[src/rtl/stim_pkg.sv]
// Shared types and constants for the AXI-Stream stimulus generator.
// Modes, FSM states and the PRBS tap mask live here.
package stim_pkg;

  typedef enum logic [1:0] {
    IMPULSE,
    STEP,
    RAMP,
    PRBS
  } stim_mode_t;

  typedef enum logic [1:0] {
    S_IDLE,
    S_RUN,
    S_DRAIN,
    S_DONE
  } stim_state_t;

  // x^32 + x^22 + x^2 + x + 1 -> feedback from bits 31, 21, 1, 0
  localparam logic [31:0] LFSR_TAPS = 32'h8020_0003;

endpackage

[src/rtl/axis_if.sv]
// Minimal AXI-Stream bundle: data, valid and ready.
// MST drives data/valid, SLV drives ready.
interface axis #(
  parameter int DW = 32
);

  logic [DW-1:0] tdata;
  logic          tvalid;
  logic          tready;

  modport MST (output tdata, output tvalid, input tready);
  modport SLV (input tdata, input tvalid, output tready);

endinterface

[src/rtl/stim_lfsr.sv]
// 32-bit Fibonacci LFSR with seed load and step enable.
// Exposes its next-cycle value so callers can register derived data.
module stim_lfsr
  import stim_pkg::*;
#(
  parameter logic [31:0] SEED = 32'h0000_0001
) (
  input  logic        clk,
  input  logic        rst_n,
  input  logic        load,
  input  logic        step,
  output logic [31:0] d
);

  logic [31:0] q_q;
  logic [31:0] q_d;
  logic [31:0] nxt;

  // shift left, feedback into bit 0; load wins over step
  always_comb begin
    nxt = {q_q[30:0], ^(q_q & LFSR_TAPS)};
    q_d = q_q;
    if (load) begin
      q_d = SEED;
    end else if (step) begin
      q_d = nxt;
    end
  end

  assign d = q_d;

  // LFSR state register
  always_ff @(posedge clk or negedge rst_n) begin
    if (!rst_n) begin
      q_q <= SEED;
    end else begin
      q_q <= q_d;
    end
  end

endmodule

[src/rtl/axis_stim_gen.sv]
// Framed AXI-Stream test-pattern source: impulse, step, ramp, PRBS.
// tdata/tlast are computed from next-cycle state and registered.
module axis_stim_gen
  import stim_pkg::*;
#(
  parameter int          WIDTH         = 16,
  parameter int          MAX_CNT       = 64,
  parameter int          IMPULSE_PHASE = 49,
  parameter int          PULSE_VAL     = 1,
  parameter logic [31:0] LFSR_SEED     = 32'h0000_0001,
  parameter int          FRAME_CNT_WID = 16
) (
  input  logic                     clk,
  input  logic                     rst_n,
  input  logic                     en,
  input  logic [1:0]               mode,
  input  logic [FRAME_CNT_WID-1:0] nframes,
  axis.MST                         m_axis,
  output logic                     m_axis_tlast,
  output logic [FRAME_CNT_WID-1:0] frame_cnt,
  output logic                     busy,
  output logic                     done
);

  localparam int IW = (MAX_CNT > 2) ? $clog2(MAX_CNT) : 1;
  localparam logic [IW-1:0] LAST  = IW'(MAX_CNT - 1);
  localparam logic [IW-1:0] PHASE = IW'(IMPULSE_PHASE);
  localparam logic [WIDTH-1:0] PV = WIDTH'(PULSE_VAL);

  stim_state_t state_q, state_d;
  stim_mode_t  mode_q, mode_d;

  logic [FRAME_CNT_WID-1:0] nfr_q, nfr_d;
  logic [FRAME_CNT_WID-1:0] frm_q, frm_d;
  logic [FRAME_CNT_WID-1:0] frm_inc;
  logic [IW-1:0]            idx_q, idx_d;
  logic [IW-1:0]            idx_nx;
  logic                     tvalid_q, tvalid_d;
  logic                     tlast_q, tlast_d;
  logic [2*WIDTH-1:0]       tdata_q, tdata_d;
  logic [WIDTH-1:0]         re, im;
  logic [31:0]              lfsr_d;
  logic                     lfsr_load;
  logic                     lfsr_step;
  logic                     fire;
  logic                     is_last;

  assign fire    = tvalid_q & m_axis.tready;
  assign is_last = (idx_q == LAST);
  assign idx_nx  = is_last ? '0 : idx_q + IW'(1);
  assign frm_inc = frm_q + FRAME_CNT_WID'(1);

  stim_lfsr #(
    .SEED (LFSR_SEED)
  ) u_lfsr (
    .clk   (clk),
    .rst_n (rst_n),
    .load  (lfsr_load),
    .step  (lfsr_step),
    .d     (lfsr_d)
  );

  // run control: beat/frame advance on completion, state transitions
  always_comb begin
    state_d   = state_q;
    mode_d    = mode_q;
    nfr_d     = nfr_q;
    idx_d     = idx_q;
    frm_d     = frm_q;
    tvalid_d  = tvalid_q;
    lfsr_load = 1'b0;
    lfsr_step = 1'b0;
    if (fire) begin
      idx_d     = idx_nx;
      lfsr_step = 1'b1;
      if (is_last) begin
        frm_d = frm_inc;
      end
    end
    unique case (state_q)
      S_IDLE: begin
        if (en) begin
          state_d   = S_RUN;
          mode_d    = stim_mode_t'(mode);
          nfr_d     = nframes;
          idx_d     = '0;
          frm_d     = '0;
          lfsr_load = 1'b1;
          tvalid_d  = 1'b1;
        end
      end
      S_RUN: begin
        if (fire && is_last && (nfr_q != '0)
            && (frm_inc == nfr_q)) begin
          state_d  = S_DONE;
          tvalid_d = 1'b0;
        end else if (!en) begin
          if (fire && is_last) begin
            state_d  = S_IDLE;
            tvalid_d = 1'b0;
          end else begin
            state_d = S_DRAIN;
          end
        end
      end
      S_DRAIN: begin
        if (fire && is_last) begin
          state_d  = S_IDLE;
          tvalid_d = 1'b0;
        end
      end
      S_DONE: begin
        if (!en) begin
          state_d = S_IDLE;
        end
      end
      default: begin
        state_d  = S_IDLE;
        tvalid_d = 1'b0;
      end
    endcase
  end

  // pattern for the beat that will be on the bus next cycle
  always_comb begin
    re = '0;
    im = '0;
    unique case (mode_d)
      IMPULSE: if (idx_d == PHASE) re = PV;
      STEP:    if (idx_d >= PHASE) re = PV;
      RAMP: begin
        re = WIDTH'(idx_d);
        im = WIDTH'(frm_d);
      end
      PRBS:    {im, re} = lfsr_d[2*WIDTH-1:0];
      default: re = '0;
    endcase
    tdata_d = tvalid_d ? {im, re} : '0;
    tlast_d = tvalid_d & (idx_d == LAST);
  end

  // state, counters and registered stream outputs
  always_ff @(posedge clk or negedge rst_n) begin
    if (!rst_n) begin
      state_q  <= S_IDLE;
      mode_q   <= IMPULSE;
      nfr_q    <= '0;
      frm_q    <= '0;
      idx_q    <= '0;
      tvalid_q <= 1'b0;
      tlast_q  <= 1'b0;
      tdata_q  <= '0;
    end else begin
      state_q  <= state_d;
      mode_q   <= mode_d;
      nfr_q    <= nfr_d;
      frm_q    <= frm_d;
      idx_q    <= idx_d;
      tvalid_q <= tvalid_d;
      tlast_q  <= tlast_d;
      tdata_q  <= tdata_d;
    end
  end

  assign m_axis.tdata  = tdata_q;
  assign m_axis.tvalid = tvalid_q;
  assign m_axis_tlast  = tlast_q;
  assign frame_cnt     = frm_q;
  assign busy = (state_q == S_RUN) || (state_q == S_DRAIN);
  assign done = (state_q == S_DONE);

endmodule

[src/flat_wrapper.sv]
// flat-port wrapper written by rule: the top's interface ports become plain ports
module axis_stim_gen_flat import stim_pkg::*;
#(
  parameter int          WIDTH         = 16,
  parameter int          MAX_CNT       = 64,
  parameter int          IMPULSE_PHASE = 49,
  parameter int          PULSE_VAL     = 1,
  parameter logic [31:0] LFSR_SEED     = 32'h0000_0001,
  parameter int          FRAME_CNT_WID = 16
)
  (clk, rst_n, en, mode, nframes, m_axis_tlast, frame_cnt, busy, done, m_axis_tdata, m_axis_tvalid, m_axis_tready);
  axis #(.DW(2*(16))) m_axis_i ();
  input  logic clk;
  input  logic rst_n;
  input  logic en;
  input  logic [1:0] mode;
  input  logic [FRAME_CNT_WID-1:0] nframes;
  output logic m_axis_tlast;
  output logic [FRAME_CNT_WID-1:0] frame_cnt;
  output logic busy;
  output logic done;
  output wire logic [$bits(m_axis_i.tdata)-1:0] m_axis_tdata;
  output wire logic [$bits(m_axis_i.tvalid)-1:0] m_axis_tvalid;
  input wire logic [$bits(m_axis_i.tready)-1:0] m_axis_tready;
  assign m_axis_tdata = m_axis_i.tdata;
  assign m_axis_tvalid = m_axis_i.tvalid;
  assign m_axis_i.tready = m_axis_tready;
  axis_stim_gen #(.WIDTH(WIDTH), .MAX_CNT(MAX_CNT), .IMPULSE_PHASE(IMPULSE_PHASE), .PULSE_VAL(PULSE_VAL), .LFSR_SEED(LFSR_SEED), .FRAME_CNT_WID(FRAME_CNT_WID)) u_core (.clk(clk), .rst_n(rst_n), .en(en), .mode(mode), .nframes(nframes), .m_axis(m_axis_i), .m_axis_tlast(m_axis_tlast), .frame_cnt(frame_cnt), .busy(busy), .done(done));
endmodule
[config.mk]
export PLATFORM = ihp-sg13g2
export DESIGN_NAME = axis_stim_gen_flat
export DESIGN_NICKNAME = d
export VERILOG_FILES = /design/src/rtl/stim_pkg.sv /design/src/rtl/axis_if.sv /design/src/rtl/stim_lfsr.sv /design/src/rtl/axis_stim_gen.sv /design/src/flat_wrapper.sv
export SDC_FILE = /design/constraint.sdc
export NUM_CORES = 1
export LEC_CHECK = 0
export ABC_AREA = 1
export BUFFER_PORTS_ARGS = -buffer_cell sg13g2_buf_2
export CAP_MARGIN = 0
export CORE_MARGIN = 25
export CORE_UTILIZATION = 50
export CTS_BUF_LIST = sg13g2_buf_16
export CTS_CLUSTER_DIAMETER = 100
export DETAILED_ROUTE_END_ITERATION = 10
export PLACE_DENSITY = 0.8
export SETUP_SLACK_MARGIN = 0.05
export SKIP_CTS_REPAIR_TIMING = 1
export SLEW_MARGIN = 20
export SYNTH_ARGS = -nofsm -noshare
export SYNTH_HDL_FRONTEND = slang
export SYNTH_HIERARCHICAL = 1
export SYNTH_SLANG_ARGS = --single-unit
[constraint.sdc]
create_clock -name clk -period 2.67 [get_ports clk]
set_input_delay 0.267 -clock clk [delete_from_list [all_inputs] [get_ports clk]]
set_output_delay 0.267 -clock clk [all_outputs]
set_load 0.02 [all_outputs]
==> flow_summary.toml, run 1 <==
[status]
status = "finished, violations left"
violations = "max-fanout violations"

[power_and_ir_drop]
switchingPower_w = 0.00151
ir_worst_vdd_mv = 4.27
p_leak_nw = 513
seqPwrFrac_pct = 53.1
combPwrFrac_pct = 23.4
swShare_pct = 25.7
power_density_nw_per_um2 = 546
p_clk_share_pct = 23.5
p_int_w = 0.00435

[layout]
fin_nets = 689
diodes = 0
stdcell_count = 669
final_core_util_pct = 60.2
syn2layout_area_growth_pct = 16.8
drive_above_1_share_pct = 16.7

[global_route]
grt_pass1_wl_um = 27100
gr-total-overflow = 0
grt_util_all_layers_pct = 6.81
grt_max_degree = 17
grt_pass1_vias = 4118
antenna_found_initial = 0

[flow_run]
maxCapViolCount = 0

[yosys]
syn_inst = 548
yosysSeqAreaShare_pct = 57.6
synth_top_cells_by_area = "dfrbpq_1 58%, nand2_1 5.5%, a21oi_1 4.5%"
yosys_warnings = 5
netlist.area_leader.share_pct = 57.6
synth_fp_nets = 570
syn_area_per_cell_um2 = 16.8
synth_common_cells = "108 x dfrbpq_1, 71 x inv_1, 70 x nand2_1"
synthFlopType = "dfrbpq_1"
synth_cell_types = 31
yosysMostFrequentCell = "dfrbpq_1"
syn_area_um2 = 9190
yosys.area.top_type = "dfrbpq_1"
yosys_register_bits = 108

[sta]
slew_viol_final = 0
relSlewSlack_pct = 84.9
drv_fanout = 1
rsz0062_at_grt = "false"
worst_pin_slew_ps = 378
tns_ps = 0
period_needed_ps = 2460
period_share_pct = 92.1
maxClockFrequency_mhz = 407
layout_setup_ws_ps = 211
hold_viol = 0
finalSetupViolCount = 0
skew_ps = 3.89

[critical_path]
end_kind = "flop"
critical_path_depth = 18
cp-start-kind = "flop"
crit_required_ps = 2760
reg2reg_slack_ps = 210
path_class = "flop to flop"
r2r-start = "u_core/frame_cnt[0]"
r2r-end = "u_core/m_axis_tlast"
path_delay_family = "simple AND/OR/NAND/NOR gates"
arrival_ps = 2550
slowest_stage = "dfrbpq_1"
reg2reg_depth = 18
crit_fanout = 8
critPathMaxStageDelay_ps = 260
path_buf_inv = 4
cp_cell_sequence = "nand3_1 > buf_4 > nor3_2 > nand4_1 > buf_4 > nor3_2 > nand3_1 > nor3_2 > nand2_1 > nand2_1 > nand3_1 > nand2_1 > nand3_1 > buf_4 > nand2_1 > and2_2 > buf_1 > nor3_1"

[cts]
clock_path_buffers = 2
cts-root-buf = "buf_16"
cts_made_buffers = 17
cts.sinks = 108
cts_tree = "done"
clk_pin_slew_worst_paths_ps = 30
clk_latency_ps = 210
htreeDepth = 4

[worst_hold_path]
hold_path_class = "input port to flop"
min-delay-start = "nframes[10]"
whs_endpoint = "u_core/nfr_q[10]"
min_path_cells = 3

[detailed_routing]
routed_wl_um = 17400
drt_pass1_iterations = 4
ant_nets = 0
vias_per_cell = 6.21
wl_per_cell_um = 26.0
vias = 4153
drcViolationCount = 0
drt_iter0_markers = 214

[floorplanning]
num_rows = 35
io_pins = 74
die_h_um = 186
tap_cells = 0
initial_core_util_pct = 51.5
die_w_um = 186
die_area_um2 = 34400
fp.coreArea_um2 = 17800

[place]
pre_cts_ws_ps = 56.9
io_buffers = 73
dp.cells = 643
post-dp-hpwl_um = 13200
gp_congestion = 0.510
-- final cells by class --
class | count | area, um^2
Inverter | 74 | 408
Sequential cell | 108 | 5290
Clock buffer | 17 | 771
Timing Repair Buffer | 124 | 1060
Clock inverter | 4 | 21.8
Multi-Input combinational cell | 342 | 3190
Fill cell | 915 | 7110
-- stage by stage --
stage,hold WS (ps),power [W],instance area [um^2]
finish,232,0.00586,10700
global route,216,0.00612,10700
CTS,218,0.00586,10700
detailed placement,305,0.00447,9880
global placement,297,0.00442,9880
floorplan,278,0.00413,9190
-- logic make-up after synthesis --
logic type,count (synthesis),synth area share [%]
DFF,108,57.6
xor gates and xnor gates,18,2.84
and+or+nand+nor,199,17.9
AOI/OAI and AO/OA,114,11.7
muxes,11,2.17
buffers and inverters,98,7.76
-- worst reg2reg max path: cells and delay by family, from the launching register on --
| family | cells | stage delay (ps) |
|---|---|---|
| simple gates | 14 | 1580 |
| buf+inv | 4 | 490 |
| flops | 1 | 260 |
-- registers in the layout (all words and copies together) (netlist names) --
signal,cells
u_core/u_lfsr/q_q,32
u_core/m_axis.tdata,32
u_core/idx_q,6
u_core/m_axis_tlast,1
u_core/nfr_q,16
u_core/frame_cnt,16
u_core/state_q,2
u_core/m_axis.tvalid,1
u_core/mode_q,2
-- layer usage --
layer	track usage (%)	wire, um	part of all wire [%]
Metal5	0	31	0.18
Metal4	0.132	458	2.6
Metal3	10.7	7550	43
Metal2	17.2	9330	54
-- power by group through the flow --
stage | Sequential, W | Combinational (W) | Clock (W)
after floorplan | 0.00316 | 0.000974 | 0
after global placement | 0.00312 | 0.00130 | 0
after detailed placement | 0.00313 | 0.00134 | 0
after CTS | 0.00311 | 0.00136 | 0.00139
after global routing | 0.00315 | 0.00153 | 0.00145
final | 0.00311 | 0.00137 | 0.00138
-- placed cells by master, fill, tap and decap left out, types with 2 or more instances in the layout --
cell type,n
dfrbpq_1,108
inv_1,75
buf_2,75
nand2_1,70
nor2_1,54
o21ai_1,46
a21oi_1,46
buf_1,46
a22oi_1,21
nand3_1,20
nor3_1,19
buf_16,17
xnor2_1,15
mux2_1,11
nor2b_1,6
nand4_1,5
nand2b_1,5
nand2_2,5
xor2_1,3
inv_2,3
nor3_2,3
nor2_2,3
buf_4,3
and3_1,2
nor2b_2,2
-- worst max path at each step --
stage                                    from                       to  slack (ps)
after floorplan           u_core/frame_cnt[0]  u_core/m_axis.tdata[10]         640
after global placement    u_core/frame_cnt[0]      u_core/m_axis_tlast         230
after detailed placement  u_core/frame_cnt[0]  u_core/m_axis.tdata[27]          60
after CTS                 u_core/frame_cnt[0]  u_core/m_axis.tdata[25]          20
after global routing      u_core/frame_cnt[0]   u_core/m_axis.tdata[2]         110
final                     u_core/frame_cnt[0]      u_core/m_axis_tlast         210
Note: power is estimated with default switching activity, not from simulation.
==> run 2, diff against run 1 <==
SYNTH_HIERARCHICAL = not set   (was 1)
==> run 2 against run 1 <==
  * Routed wire length is 1.0% higher
  * Largest cell class unchanged
  * Critical endpoint is now u_core.m_axis.tdata[25]
  * Power is 0.67% higher
  * Setup slack better by 90 ps
  * Combinational power is 5% higher
  * The flow still finishes with violations (max-fanout violations)
  * Synthesized area hardly changed
  * Critical path depth is 1 lower
  * Sequential power hardly changed
  * Highest routed layer unchanged
  * Utilization hardly changed
==> flow_summary.toml, run 2 <==
[power_and_ir_drop]
p_clk_share_pct = 23.2
ir_worst_vdd_mv = 4.97
power_density_nw_per_um2 = 549
p_int_w = 0.00437
switchingPower_w = 0.00153
swShare_pct = 25.9
p_leak_nw = 518
seqPwrFrac_pct = 52.3
combPwrFrac_pct = 24.5

[sta]
period_needed_ps = 2370
skew_ps = 6.83
relSlewSlack_pct = 89.2
period_share_pct = 88.7
maxClockFrequency_mhz = 422
tns_ps = 0
finalSetupViolCount = 0
drv_fanout = 1
worst_pin_slew_ps = 270
hold_viol = 0
slew_viol_final = 0
rsz0062_at_grt = "false"
timing.hold.ws_ps = 231

[yosys]
syn_area_per_cell_um2 = 17.6
synth-xor-area-share_pct = 3.00
synth_comb_area_leader = "simple AND/OR/NAND/NOR gates"
syn_inst = 523
yosys_warnings = 1
synthFlopType = "dfrbpq_1"
synth_fp_nets = 545
synth_top_cells_by_area = "dfrbpq_1 58%, nand2_1 5.1%, a21oi_1 3.8%"
synthSimpleGateAreaFrac_pct = 19.3
netlist.area_leader.share_pct = 57.6
yosysMostFrequentCell = "dfrbpq_1"
synth_compound_area_share_pct = 11.4
yosys_register_bits = 108
synth_cell_types = 33
synth_common_cells = "108 x dfrbpq_1, 65 x nand2_1, 51 x inv_1"
yosysSeqAreaShare_pct = 57.6
syn_area_um2 = 9180
yosys.area.top_type = "dfrbpq_1"
synth_mux_area_share_pct = 1.78

[layout]
fin_nets = 667
most-common-layout-cells = "108 x dfrbpq_1, 75 x buf_2, 64 x nand2_1"
diodes = 0
syn2layout_area_growth_pct = 16.9
drive_above_1_share_pct = 21.8
final_common_cell = "dfrbpq_1"

[place]
io_buffers = 73
post-dp-hpwl_um = 13700
gp_congestion = 0.523

[critical_path]
critPathMaxStageDelay_ps = 270
slowest_stage = "dfrbpq_1"
crit_fanout = 7
arrival_ps = 2460
path_class = "flop to flop"
cp-start-kind = "flop"
path_common_cell = "nand3_1"
cp_cell_sequence = "nand2_1 > nor3_1 > nand4_1 > nor3_2 > nand3_1 > nor3_1 > nand3_1 > nand2_1 > nand3_1 > nand2_1 > nand3_1 > buf_4 > nand2_2 > nand2_2 > inv_8 > buf_1 > nor2_2"
crit_required_ps = 2760
end_kind = "flop"

[cts]
cts_made_buffers = 17
htreeDepth = 4
clock_path_buffers = 2
cts_tree = "done"
cts-root-buf = "buf_16"
cts.sinks = 108
clk_latency_ps = 220
clk_pin_slew_worst_paths_ps = 30

[worst_hold_path]
hold_path_class = "input port to flop"

[flow_run]
maxCapViolCount = 0

[floorplanning]
tap_cells = 0
fp.coreArea_um2 = 17800
die_w_um = 186
initial_core_util_pct = 51.5
die_area_um2 = 34400
io_pins = 74
die_h_um = 186
num_rows = 35

[detailed_routing]
routed_wl_um = 17600
ant_nets = 0
wl_per_cell_um = 27.1
drcViolationCount = 0
drt_iter0_markers = 225
vias_per_cell = 6.36
drt_pass1_iterations = 4
vias = 4114

[status]
status = "finished, violations left"
violations = "max-fanout violations"

[global_route]
grt_pass1_wl_um = 28000
grt_pass1_vias = 4199
grt_util_all_layers_pct = 7.12
gr-total-overflow = 0
antenna_found_initial = 0
grt_max_degree = 17
## run 2: cell count changes in the layout (fill, tap and decap cells not counted), sizes merged, moves of 2 or more
cell | before | now
nand3 | 20 | 15
a21oi | 46 | 38
buf | 141 | 146
a221oi | 1 | 11
nor2 | 57 | 76
o21ai | 46 | 35
inv | 78 | 57
nor3 | 22 | 14
and2 | 2 | 4
xnor2 | 15 | 17
nand2 | 75 | 71
mux2 | 11 | 9
## run 2: stage by stage
step	instances	util, %	total power, W	setup WS (ps)	area [um^2]
floorplan	523	-	0.00418	683	9180
global placement	623	55.5	0.00447	202	9900
detailed placement	623	55.5	0.00452	129	9900
CTS	644	59.9	0.00591	194	10700
global route	647	60.2	0.00615	56.5	10700
finish	647	60.2	0.00590	301	10700
## run 2: area by class of cell
cell class                 instances  area [um^2]
fill                             898         7110
sequential                       108         5290
multi-input combinational        336         3260
timing repair buffer             129         1090
clock buffer                      17          771
inverter                          53          303
clock inverter                     4         21.8
## run 2: routing by layer
metal	GRT usage, %	vias to the layer above	routed length [um]
Metal1	-	2068	-
Metal3	10.2	140	7080
Metal4	0.395	2	769
Metal5	0	-	2
Metal2	18.9	1904	9710
## run 2: cell families after synthesis
logic type | count (synthesis)
and+or+nand+nor | 203
DFF | 108
AOI/OAI and AO/OA | 105
buffers and inverters | 79
xor gates and xnor gates | 19
muxes | 9
## run 2: power groups by stage
stage               clock network [W]  logic [W]  registers (W)
floorplan                           0    0.00105        0.00313
global placement                    0    0.00138        0.00309
detailed placement                  0    0.00142        0.00310
CTS                           0.00138    0.00144        0.00309
global route                  0.00143    0.00160        0.00312
finish                        0.00137    0.00144        0.00309
## run 2: final timing paths
path | end | from | slack (ps) | cells after the start
setup / recovery | u_core.m_axis.tdata[25] | u_core.frame_cnt[0] | 300 | 17
hold / removal | u_core.nfr_q[9] | nframes[9] | 230 | 3
setup reg to reg | u_core.m_axis.tdata[25] | u_core.frame_cnt[0] | 300 | 17
hold reg to reg | u_core.u_lfsr.q_q[3] | u_core.u_lfsr.q_q[3] | 310 | 2
max in group asynchronous | u_core.frame_cnt[13] | rst_n | 1570 | 4
min in group asynchronous | u_core.m_axis_tlast | rst_n | 300 | 1
## run 2: critical path: cells and delay by family (launching register included)
kind / cells / cell delay, ps
flip-flops: 1 / 270
buffers and inverters: 3 / 330
AND/OR/NAND/NOR: 14 / 1660
